File: src/rtl/mult_pkg.sv
`default_nettype none
// ============================================================================
// Module      : mult_pkg
// Description : Shared pipeline-geometry helpers for the pipelined array
//               multiplier (stage count and end-to-end latency).
// Revision    : 1.0 - initial release
// ============================================================================
package mult_pkg;

    // Number of carry-save reduction stages for N rows packed ROWS per stage.
    function automatic int calc_stages(input int n, input int rows);
        return (n + rows - 1) / rows;
    endfunction

    // Accept-edge to out_valid latency: operand capture + stages + final add.
    function automatic int calc_latency(input int n, input int rows);
        return calc_stages(n, rows) + 1;
    endfunction

endpackage
`default_nettype wire

File: src/rtl/pipelined_array_multiplier_csa_row.sv
`default_nettype none
// ============================================================================
// Module      : csa_row
// Description : One carry-save row of the array multiplier. Adds the partial
//               product a & x_j (weight 2^J) into a full-width sum/carry pair
//               using M full-adder cells. Baugh-Wooley sign correction is
//               applied by inverting selected partial-product bits.
// Revision    : 1.0 - initial release
// ============================================================================
module csa_row #(
    parameter int M = 16,
    parameter int N = 16,
    parameter int J = 0
) (
    input  logic [M+N-1:0] sum_i,
    input  logic [M+N-1:0] carry_i,
    input  logic [M-1:0]   a_i,
    input  logic           x_i,
    input  logic           inv_msb_i,   // invert a[M-1]&x_j (rows j < N-1, signed)
    input  logic           inv_low_i,   // invert a[M-2:0]&x_j (row N-1, signed)
    output logic [M+N-1:0] sum_o,
    output logic [M+N-1:0] carry_o
);

    logic [M-1:0] w_pp;
    logic [M-1:0] w_fa_sum;
    logic [M-1:0] w_fa_carry;

    assign w_pp[M-1]   = (a_i[M-1] & x_i) ^ inv_msb_i;
    assign w_pp[M-2:0] = (a_i[M-2:0] & {(M-1){x_i}}) ^ {(M-1){inv_low_i}};

    // One full adder per multiplicand bit, aligned at bit position J+i.
    for (genvar i = 0; i < M; i++) begin : g_cell
        assign w_fa_sum[i]   = sum_i[J+i] ^ carry_i[J+i] ^ w_pp[i];
        assign w_fa_carry[i] = (sum_i[J+i] & carry_i[J+i])
                             | (sum_i[J+i] & w_pp[i])
                             | (carry_i[J+i] & w_pp[i]);
    end

    // Bits outside the window pass through. Earlier rows only leave carries at
    // or below position J+M-1, so the carry slots J+1..J+M are free to rewrite.
    always_comb begin
        sum_o                = sum_i;
        carry_o              = carry_i;
        sum_o[J+M-1:J]       = w_fa_sum;
        carry_o[J+M:J+1]     = w_fa_carry;
        carry_o[J]           = 1'b0;
    end

endmodule
`default_nettype wire

File: src/rtl/pipelined_array_multiplier.sv
`default_nettype none
// ============================================================================
// Module      : pipelined_array_multiplier
// Description : M x N array multiplier, unsigned or two's complement (tc),
//               carry-save reduced ROWS rows per stage, final carry-propagate
//               add, valid/ready handshake with a global stall.
// Revision    : 1.0 - initial release
// ============================================================================
module pipelined_array_multiplier
    import mult_pkg::*;
#(
    parameter int M    = 16,
    parameter int N    = 16,
    parameter int ROWS = 4
) (
    input  logic             clk,
    input  logic             rst,
    input  logic             in_valid,
    output logic             in_ready,
    input  logic [M-1:0]     a,
    input  logic [N-1:0]     x,
    input  logic             tc,
    output logic             out_valid,
    input  logic             out_ready,
    output logic [M+N-1:0]   product
);

    localparam int          c_p   = calc_stages(N, ROWS);
    localparam int          c_w   = M + N;
    localparam logic [c_w-1:0] c_one = c_w'(1);
    // Baugh-Wooley correction constant: 2^(M-1) + 2^(N-1) + 2^(M+N-1).
    localparam logic [c_w-1:0] c_bw_const = (c_one << (M-1)) + (c_one << (N-1))
                                          + (c_one << (c_w-1));

    // Register index s feeds reduction stage s; index c_p feeds the final add.
    logic [M-1:0]   st_a_q     [0:c_p-1];
    logic [N-1:0]   st_x_q     [0:c_p-1];
    logic           st_tc_q    [0:c_p-1];
    logic [c_w-1:0] st_sum_q   [1:c_p];
    logic [c_w-1:0] st_carry_q [1:c_p];
    logic [c_p:0]   st_valid_q;
    logic           out_valid_q;
    logic [c_w-1:0] product_q;

    logic [c_w-1:0] w_in_sum    [0:N-1];
    logic [c_w-1:0] w_in_carry  [0:N-1];
    logic [c_w-1:0] w_row_sum   [0:N-1];
    logic [c_w-1:0] w_row_carry [0:N-1];
    logic           w_advance;

    assign w_advance = !out_valid_q || out_ready;
    assign in_ready  = w_advance;
    assign out_valid = out_valid_q;
    assign product   = product_q;

    for (genvar j = 0; j < N; j++) begin : g_row
        localparam int c_s = j / ROWS;
        if (j == 0) begin : g_first
            assign w_in_sum[j]   = st_tc_q[0] ? c_bw_const : '0;
            assign w_in_carry[j] = '0;
        end else if (j % ROWS == 0) begin : g_stage_entry
            assign w_in_sum[j]   = st_sum_q[c_s];
            assign w_in_carry[j] = st_carry_q[c_s];
        end else begin : g_chain
            assign w_in_sum[j]   = w_row_sum[j-1];
            assign w_in_carry[j] = w_row_carry[j-1];
        end

        csa_row #(
            .M (M),
            .N (N),
            .J (j)
        ) u_row (
            .sum_i     (w_in_sum[j]),
            .carry_i   (w_in_carry[j]),
            .a_i       (st_a_q[c_s]),
            .x_i       (st_x_q[c_s][j]),
            .inv_msb_i (st_tc_q[c_s] && (j != N-1)),
            .inv_low_i (st_tc_q[c_s] && (j == N-1)),
            .sum_o     (w_row_sum[j]),
            .carry_o   (w_row_carry[j])
        );
    end

    for (genvar s = 0; s < c_p; s++) begin : g_stage
        localparam int c_last = (((s + 1) * ROWS < N) ? (s + 1) * ROWS : N) - 1;

        // Capture this stage's carry-save result for the next stage.
        always_ff @(posedge clk) begin
            if (w_advance) begin
                st_sum_q[s+1]   <= w_row_sum[c_last];
                st_carry_q[s+1] <= w_row_carry[c_last];
            end
        end

        if (s == 0) begin : g_capture
            // Operand capture; valid bits alone qualify these registers.
            always_ff @(posedge clk) begin
                if (w_advance) begin
                    st_a_q[0]  <= a;
                    st_x_q[0]  <= x;
                    st_tc_q[0] <= tc;
                end
            end
        end else begin : g_forward
            // Operands and mode travel alongside their partial sums.
            always_ff @(posedge clk) begin
                if (w_advance) begin
                    st_a_q[s]  <= st_a_q[s-1];
                    st_x_q[s]  <= st_x_q[s-1];
                    st_tc_q[s] <= st_tc_q[s-1];
                end
            end
        end
    end

    // Valid pipeline and final carry-propagate add, all frozen on stall.
    always_ff @(posedge clk) begin
        if (rst) begin
            st_valid_q  <= '0;
            out_valid_q <= 1'b0;
            product_q   <= '0;
        end else if (w_advance) begin
            st_valid_q  <= {st_valid_q[c_p-1:0], in_valid};
            out_valid_q <= st_valid_q[c_p];
            if (st_valid_q[c_p]) begin
                product_q <= st_sum_q[c_p] + st_carry_q[c_p];
            end
        end
    end

endmodule
`default_nettype wire

File: config.mk
export PLATFORM = ihp-sg13g2
export DESIGN_NAME = pipelined_array_multiplier
export DESIGN_NICKNAME = d
export VERILOG_FILES = /design/src/rtl/mult_pkg.sv /design/src/rtl/pipelined_array_multiplier_csa_row.sv /design/src/rtl/pipelined_array_multiplier.sv
export SDC_FILE = /design/constraint.sdc
export NUM_CORES = 1
export LEC_CHECK = 0
export ABC_AREA = 1
export BUFFER_PORTS_ARGS = -buffer_cell sg13g2_buf_4
export CORE_ASPECT_RATIO = 0.5
export CORE_MARGIN = 18
export CORE_UTILIZATION = 57
export DETAILED_ROUTE_END_ITERATION = 8
export PLACE_DENSITY = 0.85
export SYNTH_ARGS = -nofsm -noshare
export SYNTH_HDL_FRONTEND = slang
export SYNTH_SLANG_ARGS = --single-unit
File: constraint.sdc
create_clock -name clk -period 1.65 [get_ports clk]
set_input_delay 0.165 -clock clk [delete_from_list [all_inputs] [get_ports clk]]
set_output_delay 0.165 -clock clk [all_outputs]
set_load 0.02 [all_outputs]
; Word level (Yosys, flattened, before mapping)
; Memories as Yosys holds them, arrays and structs flattened.
; Cells that the tools add are included.
[word_totals]
ff_bits = 38
input_bits = 37
mem_bits_rw = 388
mem_count = 5
elab_cells = 1775
output_inout_bits = 34
[mem_list]
columns = memory, words, width, read_ports, rd_ports_with_merged_regs, write_ports, line
row1 = st_carry_q, 4, 32, 4, 0, 4, pipelined_array_multiplier.sv:40  ; logic [c_w-1:0] st_carry_q [1:c_p];
row2 = st_sum_q, 4, 32, 4, 0, 4, pipelined_array_multiplier.sv:39  ; logic [c_w-1:0] st_sum_q [1:c_p];
row3 = st_a_q, 4, 16, 4, 0, 4, pipelined_array_multiplier.sv:36  ; logic [M-1:0] st_a_q [0:c_p-1];
row4 = st_x_q, 4, 16, 4, 0, 4, pipelined_array_multiplier.sv:37  ; logic [N-1:0] st_x_q [0:c_p-1];
row5 = st_tc_q, 4, 1, 4, 0, 4, pipelined_array_multiplier.sv:38  ; logic st_tc_q [0:c_p-1];
[op_classes]
addsub = 1
reduce_logical = 3
n_bitwise = 1760
n_mux = 3
[op_table]
columns = operator, count
row1 = $and A1 B1 Y1, 752
row2 = $xor A1 B1 Y1, 511
row3 = $or A1 B1 Y1, 480
row4 = $and A15 B15 Y15, 16
row5 = $add A32 B32 Y32, 1
row6 = $mux W32, 1
row7 = $xor A15 B15 Y15, 1
row8 = $mux W1, 2
row9 = $reduce_and A2 Y1, 1
row10 = $logic_not A1 Y1, 1
row11 = $logic_or A1 B1 Y1, 1

; Longest topological paths before layout
; Gate-level depths: netlist of run 1.
; An unclocked memory read counts as a cell.
[logic_depth]
ltp_word = 15
ltp_mapped = 21
ltp_nobuf = 21

; Cells and area by module
; A second synthesis of run 1 with hierarchy kept.
[unflattened]
hier_cells = 5033
hier_area_um2 = 64471.1
[modules_own_cells]
columns = mod, cells_per_inst, area_per_inst_um2, instances, seq_area_each_um2
row1 = csa_row, 235, 2157.3, 16, 0.0
row2 = pipelined_array_multiplier, 1273, 29953.9, 1, 19693.5

; Least setup slack after synthesis of run 1
; Ideal clock, no wire load.
[synth_path]
kind = flip-flop to flip-flop
start = reg st_carry_q[0][144] (netlist name)
end = reg product_q[30], in the netlist product[30]
stages_incl_launch_ff = 20
setup_ns = 0.118
synth_period_minus_slack_ns = 1.621
required_time_ns = 1.532
path_buffers = 0
setup_slack_ns = 0.029
arrival_time_ns = 1.503
cell_sequence = dfrbpq_1 > nand2_2 > o21ai_1 > nand2_2 > nand2_2 > nand2_2 > nand2_2 > nand3_1 > nand2_2 > nand2_2 > nand2_2 > nand3_1 > nand2_2 > nand3_1 > nand2_2 > nand3_1 > nand2_2 > nand3b_1 > nor2b_2 > nor2b_2
[synth_lines]
columns = element, line
row1 = to (signal assigned), pipelined_array_multiplier.sv:127  ; product_q <= st_sum_q[c_p] + st_carry_q[c_p];
row2 = to (decl), pipelined_array_multiplier.sv:43  ; logic [c_w-1:0] product_q;

==> results of run 1 <==
==> cell usage in the layout, fill, tap and decap left out, types with 3 or more instances in the layout <==
cell type,count
inv_2,3
buf_4,74
nand4_1,5
buf_1,274
buf_2,15
nand2_1,653
nor2b_2,28
inv_1,192
and2_1,6
xnor2_1,245
a21oi_2,11
nor2b_1,56
nor2_2,16
buf_16,50
tiehi,311
nand2_2,112
nand2b_1,73
nor2_1,223
buf_8,10
nor3_1,3
a21oi_1,201
dfrbpq_1,298
a21o_1,9
dfrbpq_2,13
o21ai_1,235
nand3_1,85
nand2b_2,3
xor2_1,24
mux2_1,38
or2_1,78
==> logic make-up after synthesis <==
| kind of cell | after synthesis | share of synthesized area [%] |
|---|---|---|
| AOI/OAI and AO/OA | 456 | 11.3 |
| muxes | 38 | 1.87 |
| xor gates and xnor gates | 269 | 10.6 |
| and+or+nand+nor | 1344 | 28.5 |
| DFF | 311 | 41.4 |
| other | 1 | 0.0197 |
| buffers and inverters | 365 | 6.33 |
==> final timing paths <==
check,startpoint,endpoint,slack (ps),depth (start not counted)
worst max-delay path,st_carry_q[0][144],product[31],-120,21
worst min-delay path,a[0],st_a_q[0][0],70,3
worst max register to register,st_carry_q[0][144],product[31],-120,21
worst min register to register,st_sum_q[0][135],product[7],290,2
==> sequential cells by signal, indices dropped and copies added (netlist names) <==
| signal | flops |
|---|---|
| st_x_q | 40 |
| st_sum_q | 104 |
| out_valid | 1 |
| st_a_q | 64 |
| st_carry_q | 64 |
| product | 32 |
| st_valid_q | 5 |
| st_tc_q | 1 |
==> what timing repair did <==
item | CTS | global route
hold buffers | 1 | 0
gates resized for setup | 4 | 159
setup endpoints to repair | 4 | 84
pin swaps | 1 | 157
setup buffers | 5 | 53
endpoints found under the hold margin | 1 | 0
==> cell usage after synthesis <==
| master | instances | share of area, % |
|---|---|---|
| a21o_1 | 9 | 0.31 |
| a21oi_1 | 212 | 5.2 |
| and2_1 | 7 | 0.17 |
| buf_1 | 162 | 3.2 |
| buf_2 | 6 | 0.15 |
| buf_4 | 2 | 0.079 |
| dfrbpq_1 | 311 | 41 |
| inv_1 | 191 | 2.8 |
| inv_2 | 3 | 0.059 |
| inv_4 | 1 | 0.030 |
| mux2_1 | 38 | 1.9 |
| nand2_1 | 745 | 15 |
| nand2_2 | 20 | 0.59 |
| nand2b_1 | 73 | 1.8 |
| nand2b_2 | 3 | 0.12 |
| nand3_1 | 85 | 2.1 |
| nand3b_1 | 1 | 0.034 |
| nand4_1 | 5 | 0.15 |
| nor2_1 | 236 | 4.6 |
| nor2_2 | 3 | 0.089 |
| nor2b_1 | 80 | 2.0 |
| nor2b_2 | 4 | 0.14 |
| nor3_1 | 4 | 0.099 |
| o21ai_1 | 235 | 5.8 |
| or2_1 | 78 | 1.9 |
| tiehi | 1 | 0.020 |
| xnor2_1 | 245 | 9.7 |
| xor2_1 | 24 | 0.95 |
==> area by class of cell <==
type,instances,area [sq um]
Clock buffer,49,2220
Clock inverter,1,5.44
Fill cell,2971,19700
Inverter,195,1070
Multi-Input combinational cell,2107,19800
Sequential cell,311,15300
Tie cell,311,2260
Timing Repair Buffer,375,3500
==> through the flow <==
| step | TNS, ps | instance area [sq um] | hold slack, ps | setup WS, ps | instances |
|---|---|---|---|---|---|
| finish | -193 | 44100 | 69.9 | -117 | 3349 |
| global route | -2890 | 44100 | 12.6 | -263 | 3349 |
| CTS | -19.5 | 43100 | 17.2 | -19.5 | 3297 |
| detailed placement | -37.0 | 40800 | 281 | -21.0 | 3241 |
| global placement | -1.46 | 40800 | 277 | -1.46 | 3238 |
| floorplan | 0 | 39100 | 266 | 29.2 | 3094 |
==> per-layer routing <==
| metal | share of wire (%) | GRT usage, % | vias to the layer above |
|---|---|---|---|
| Metal5 | 0.028 | 0 | - |
| Metal4 | 2.8 | 0 | 3 |
| Metal3 | 42 | 15.2 | 344 |
| Metal1 | - | - | 9784 |
| Metal2 | 55 | 23.0 | 7698 |
==> power by group <==
group / internal [W] / switching [W] / total (W)
clock network: 0.00432 / 0.00224 / 0.00657
registers: 0.0126 / 0.000779 / 0.0134
logic: 0.00522 / 0.00624 / 0.0115
total: 0.0221 / 0.00926 / 0.0314
==> worst max-delay path, cell delays in order, from the launching register on <==
cell	delay, ps
dfrbpq_2	180
nand2_2	50
o21ai_1	130
nand2_2	70
nand2_2	40
nand2_2	50
nand2_2	40
nand3_1	130
buf_1	110
nand2_2	40
nand3_1	110
nand2_2	60
nand3_1	90
nand2_2	50
nand2_2	50
nand2_2	30
nand3_1	100
nand2_2	70
nand3_1	110
nand2_2	60
nor2b_2	30
nor2b_1	40
==> results, run 1 <==
- The run finished, with violations left.
- The checks that failed: setup timing.
- After technology mapping, the gate count stands at around 2800.
- The end-of-flow core utilization is ~69%.
- The post-synthesis sequential element count is 311.
- Global routing used 9.36% of the available tracks across all layers.
- The congestion estimate from routability-driven global placement came to 0.464.
- The max-slew violation total from the final report came to 0.
- For the pin with the worst max-slew slack, the measured transition is roughly 230 ps.
- The category of the most critical setup path is register to register.
- Data on the critical path is required at its endpoint by about 1800 ps.
- Counting the buffers created by CTS gives 48.
- Data arrives at the worst endpoint at roughly 1900 ps.
- The peak clock frequency supported by timing is around 0.57 GHz.
- Of the synthesized area, sequential elements account for roughly 41%.
- Counting distinct cell types in the post-synthesis netlist gives 28.
- The count of buffers from port buffering is 70.
- The via count of the first global-routing pass was between 15000 and 20000.
- The number of synthesis warnings is 5.
- The post-route worst setup slack is -117 ps.
- The H-tree was split into 3 levels.
- The die covers 85300 sq um.
- In the final layout, the share of cells above drive strength 1 is slightly above 10%.
- Clock-pin slew was measured on the worst setup and hold paths at about 20 ps.
- The final HPWL from detailed placement is between 40000 and 50000 um.
- Setup violations remaining at the end of the flow were counted as 5.
- The chip height is 216 um.
- The number of hold violations in the final report is 0.
- The tree is rooted in a buf_16.
- The leftover overflow at the end of global routing is 0.
- The CTS sink count is a little over 300.
- The number of iterations in the first detailed-routing pass is 5.
- The worst clock skew on the final layout is about 13 ps.
- The final period demand of the worst path is 1770 ps.
- Detailed routing placed a total of 1770 um of wire on Metal4.
- The later pin in the worst-skew pair is clocked with a latency of about 280 ps.
- The global-route wire length before repair is 101000 um.
- The post-route clock period utilization is 107%.
- The kind of end point of the critical path is a register.
- The kind of launch point of the worst setup path is a register.
- The number of antenna-violating nets in the routed design is 0.
- The Metal3 routed wirelength is ~26000 um.
- The min-delay analysis places its worst path in the category primary input to register.
- Measured against its own limit, the worst slew margin works out to between 90 and 100%.
- The number of max-fanout violations in the final report came to 0.
- In this run the mean area of a mapped cell was ~13 sq um.
- The area of the mapped netlist is about 37000 sq um.
- The number of placement rows is 47.
- In this run the static leakage power is 1530 nW.
- The per-cell routed wire length is about 19 um.
- The number of remaining DRC errors is 0.
- The worst vdd rail ir drop is approximately 28000 uV.
- The biggest fanout along the worst timing path is 3.
- The initial core utilization is between 50 and 60%.
- The number of antenna violations at the first check in global routing came to 0.
- The CTS tree is built.
- The number of nets in the layout is around 3400.
- The number of buffers between clock root and the deepest sink is 3.
- The number of inserted diodes is 0.
- The placeable core region is 63800 sq um.
- After detailed routing, the number of vias per cell comes to 5.32.
- The max-cap check violation count is 0.
- Setup repair after global routing could not meet its margin everywhere.
- Power spread over the standard cell area amounts to 712 nW/um^2.
- The number of well taps is 0.
- Relative to the synthesized area, the layout overhead comes to 19.8%.
- The die span in x is around 400 um.
- The detailed-routing wirelength on Metal2 is 35000 um.
- After detailed routing, the total wire length is 63200 um.
- The overall power consumption is 0.0314 W.
- The via total after detailed routing is 17800.
- Entering global routing, the biggest net connects 9 pins.
- The number of design-rule violations left by the first detailed-router iteration is between 800 and 900.
- The top-level port count is ~70.
Note: power is estimated with default switching activity, not from simulation.
==> run 2, diff against run 1 <==
Settings changed: CORE_UTILIZATION 57 to 58, PLACE_DENSITY 0.85 to 0.84.
Clock period 1.65 ns to 2.2 ns, I/O delays scaled along.
==> results, run 2 (same netlist as run 1, synthesis figures left out) <==
- The insertion delay to the later sink of the worst-skew pair is 280 ps (about the same).
- In the layout the commonest cells are nand2_1, dfrbpq_1, tiehi.
- The global-route wire length before repair was 98400 um (-2.5%).
- The number of levels in the clock H-tree came to 3 (unchanged).
- The worst vdd rail ir drop is 23000 uV (-19%).
- Counting flops per register, the top entry is st_sum_q.
- The final period demand of the worst path is 1910 ps (+141 ps).
- The worst hold path belongs to the class primary input to register.
- The relative slew slack is 90.4% (-0.38 points).
- The number of well taps is 0 (unchanged).
- Setup repair after global routing left no endpoint under its margin.
- The CTS sink count is 311 (unchanged).
- The per-cell routed wire length came to 18.3 um (-2.8%).
- The static power due to leakage is 1500 nW (-2.4%).
- The worst clock skew on the final layout is 11.2 ps (-1.59 ps).
- The number of buffers between clock root and the deepest sink is 3 (unchanged).
- The clock root buffer is buf_16.
- The end-of-flow core utilization is 68.1% (-1.1 points).
- STA classifies the critical path startpoint as a register.
- The internal power component is 0.0161 W (-27%).
- The top-level port count is 71 (unchanged).
- The chip height is 214 um (-0.72%).
- The max-cap check violation count is 0 (unchanged).
- The worst slack after detailed placement is 383 ps (+404 ps).
- The number of inserted diodes came to 0 (unchanged).
- The number of antenna-violating nets in the routed design is 0 (unchanged).
- The full die area was 84100 sq um (-1.5%).
- The number of antenna violations at the first check in global routing is 0 (unchanged).
- The number of max-fanout violations in the final report came to 0 (unchanged).
- The number of resized instances in the post-cts repair step is 0 (-4).
- The Metal3 routed wirelength is 26300 um (-0.51%).
- The power share of the sequential group is 44.5% (+1.9 points).
- The fraction of power consumed by the clock network was 21.8% (+0.9 points).
- The final HPWL from detailed placement was 46000 um (-3.3%).
- The run finished with clean final reports.
- The biggest fanout along the worst timing path was 3 (unchanged).
- The endpoint arrival time on the critical path came to 2060 ps (+140 ps).
- Leaving out fill and tap cells, the most frequent cell in the layout is nand2_1.
- The number of hold violations in the final report came to 0 (unchanged).
- The final setup violation count is 0 (-5).
- The setup path with the least slack is of type register to register.
- The via count of the first global-routing pass came to 17500 (-1.5%).
- The peak clock frequency supported by timing came to 0.524 GHz (-7.4%).
- The global-route usage over all layers is 9.24% (-0.12 points).
- The sequential cell area came to 15200 sq um (-0.15%).
- The detailed-routing wirelength on Metal2 came to 31200 um (-11%).
- The number of flip-flops under the largest register name is 104 (unchanged).
- The initial core utilization is 59.5% (+1.7 points).
- The post-route clock period utilization is 86.7% (-20 points).
- The number of filler cells placed in the layout came to 2984 (+0.44%).
- The total routed wirelength is 58500 um (-7.5%).
- The leftover overflow at the end of global routing is 0 (unchanged).
- The power density normalized to cell area is 536 nW/um^2 (-25%).
- TritonCTS built the clock tree.
- The required time at the endpoint of the critical path came to 2350 ps (+550 ps).
- The Metal4 routed wirelength is 1050 um (-40%).
- The count of buffers from port buffering is 70 (unchanged).
- The worst slack on hold paths was 92.9 ps (+23.0 ps).
- The clock edge transition at the registers on the reported setup and hold paths was 20 ps (about the same).
- The number of buffers created by CTS was 48 (unchanged).
- The switching power total is 0.00647 W (-30%).
- The transition time at the pin with the least slew margin is 240 ps (+9.42 ps).
- The placed standard-cell area is 39900 sq um (-2.2%).
- The number of iterations in the first detailed-routing pass is 5 (unchanged).
- The number of placement rows is 46 (-2.1%).
- The largest net degree at the start of global routing came to 9 (unchanged).
- The ratio of routed vias to standard cells is 5.35 (+0.52%).
- The die span in x is 392 um (-0.79%).
- The multi-input gate area in the final layout came to 19300 sq um (-2.7%).
- The largest registers in the layout are st_sum_q x104, st_a_q x64, st_carry_q x64.
- The post-route worst setup slack is 293 ps (+409 ps).
- The post-CTS setup-driven buffer insertion count came to 0 (-5).
- The max-slew violation total from the final report is 0 (unchanged).
- The portion of total power attributed to combinational logic is 33.7% (-2.8 points).
- The placeable core region is 61900 sq um (-2.9%).
- The final setup TNS is 0 ps (+193 ps).
- The area of all placed cells without fillers is 42100 sq um (-4.5%).
- The kind of end point of the critical path is a register.
- The count of hold buffers inserted by post-cts repair is 0 (-1).
- The number of nets in the layout came to 3223 (-4.8%).
- The via total after detailed routing came to 17000 (-4.4%).
- The layout overhead on the synthesized area is 14.4%.
- The fraction of layout cells with a size suffix above 1 was 5.30% (-4.8 points).
- The switching share of power is 28.7% (-0.83 points).
- The number of remaining DRC errors is 0 (unchanged).
- The number of design-rule violations left by the first detailed-router iteration is 774 (-9.9%).
- The routability congestion estimate is 0.470 (+1.3%).
run 2: cell types whose count changed in the layout (fill, tap and decap cells not counted), moves of 10 or more:
cell      change
nor2_2       -13
a21oi_1      +11
nor2b_1      +24
buf_1       -148
nor2b_2      -24
dfrbpq_2     -13
nand2_1      +92
dfrbpq_1     +13
nor2_1       +13
nand2_2      -92
a21oi_2      -11
buf_8        -10
run 2: final timing paths:
kind	slack, ps	from	to	cells past startpoint
hold reg to reg	290	st_sum_q[0][64]	st_sum_q[0][64]	2
setup reg to reg	290	st_carry_q[0][144]	product[30]	19
setup / recovery	290	st_carry_q[0][144]	product[30]	19
hold / removal	90	rst	out_valid	2
run 2: area by class of cell:
class | count | share of cell area, %
Inverter | 195 | 2.54
Tie cell | 311 | 5.36
Clock buffer | 49 | 5.27
Clock inverter | 1 | 0.0129
Sequential cell | 311 | 36.1
Multi-Input combinational cell | 2107 | 45.7
Timing Repair Buffer | 212 | 4.96
run 2: routing by layer:
metal	part of all wire (%)	global-route usage [%]
Metal4	1.8	0
Metal5	0.0086	0
Metal2	53	22.1
Metal3	45	15.5
run 2: power groups by stage:
stage	Combinational, W	Clock (W)	Sequential, W
2_1_floorplan	0.00646	0	0.00983
3_3_place_gp	0.00727	0	0.0100
4_1_cts	0.00758	0.00499	0.0101
6_report	0.00760	0.00493	0.0100
3_5_place_dp	0.00752	0	0.0101
5_1_grt	0.00862	0.00520	0.0102
run 2: metrics by stage:
stage | power [W] | cells
after floorplan | 0.0163 | 3094
after global placement | 0.0173 | 3133
after detailed placement | 0.0176 | 3136
after CTS | 0.0226 | 3186
after global routing | 0.0240 | 3186
final | 0.0226 | 3186
run 2: worst max-delay path, cell delays in order (launching register included):
cell,delay (ps)
dfrbpq_1,210
nand2_2,80
o21ai_1,160
nand2_2,80
nand2_2,50
nand2_2,70
nand2_2,40
nand3_1,190
nand2_2,100
nand2_2,70
nand2_2,40
nand3_1,110
nand2_2,60
nand3_1,100
nand2_2,50
nand3_1,110
nand2_2,60
nand3b_1,80
nor2b_2,90
nor2b_2,40
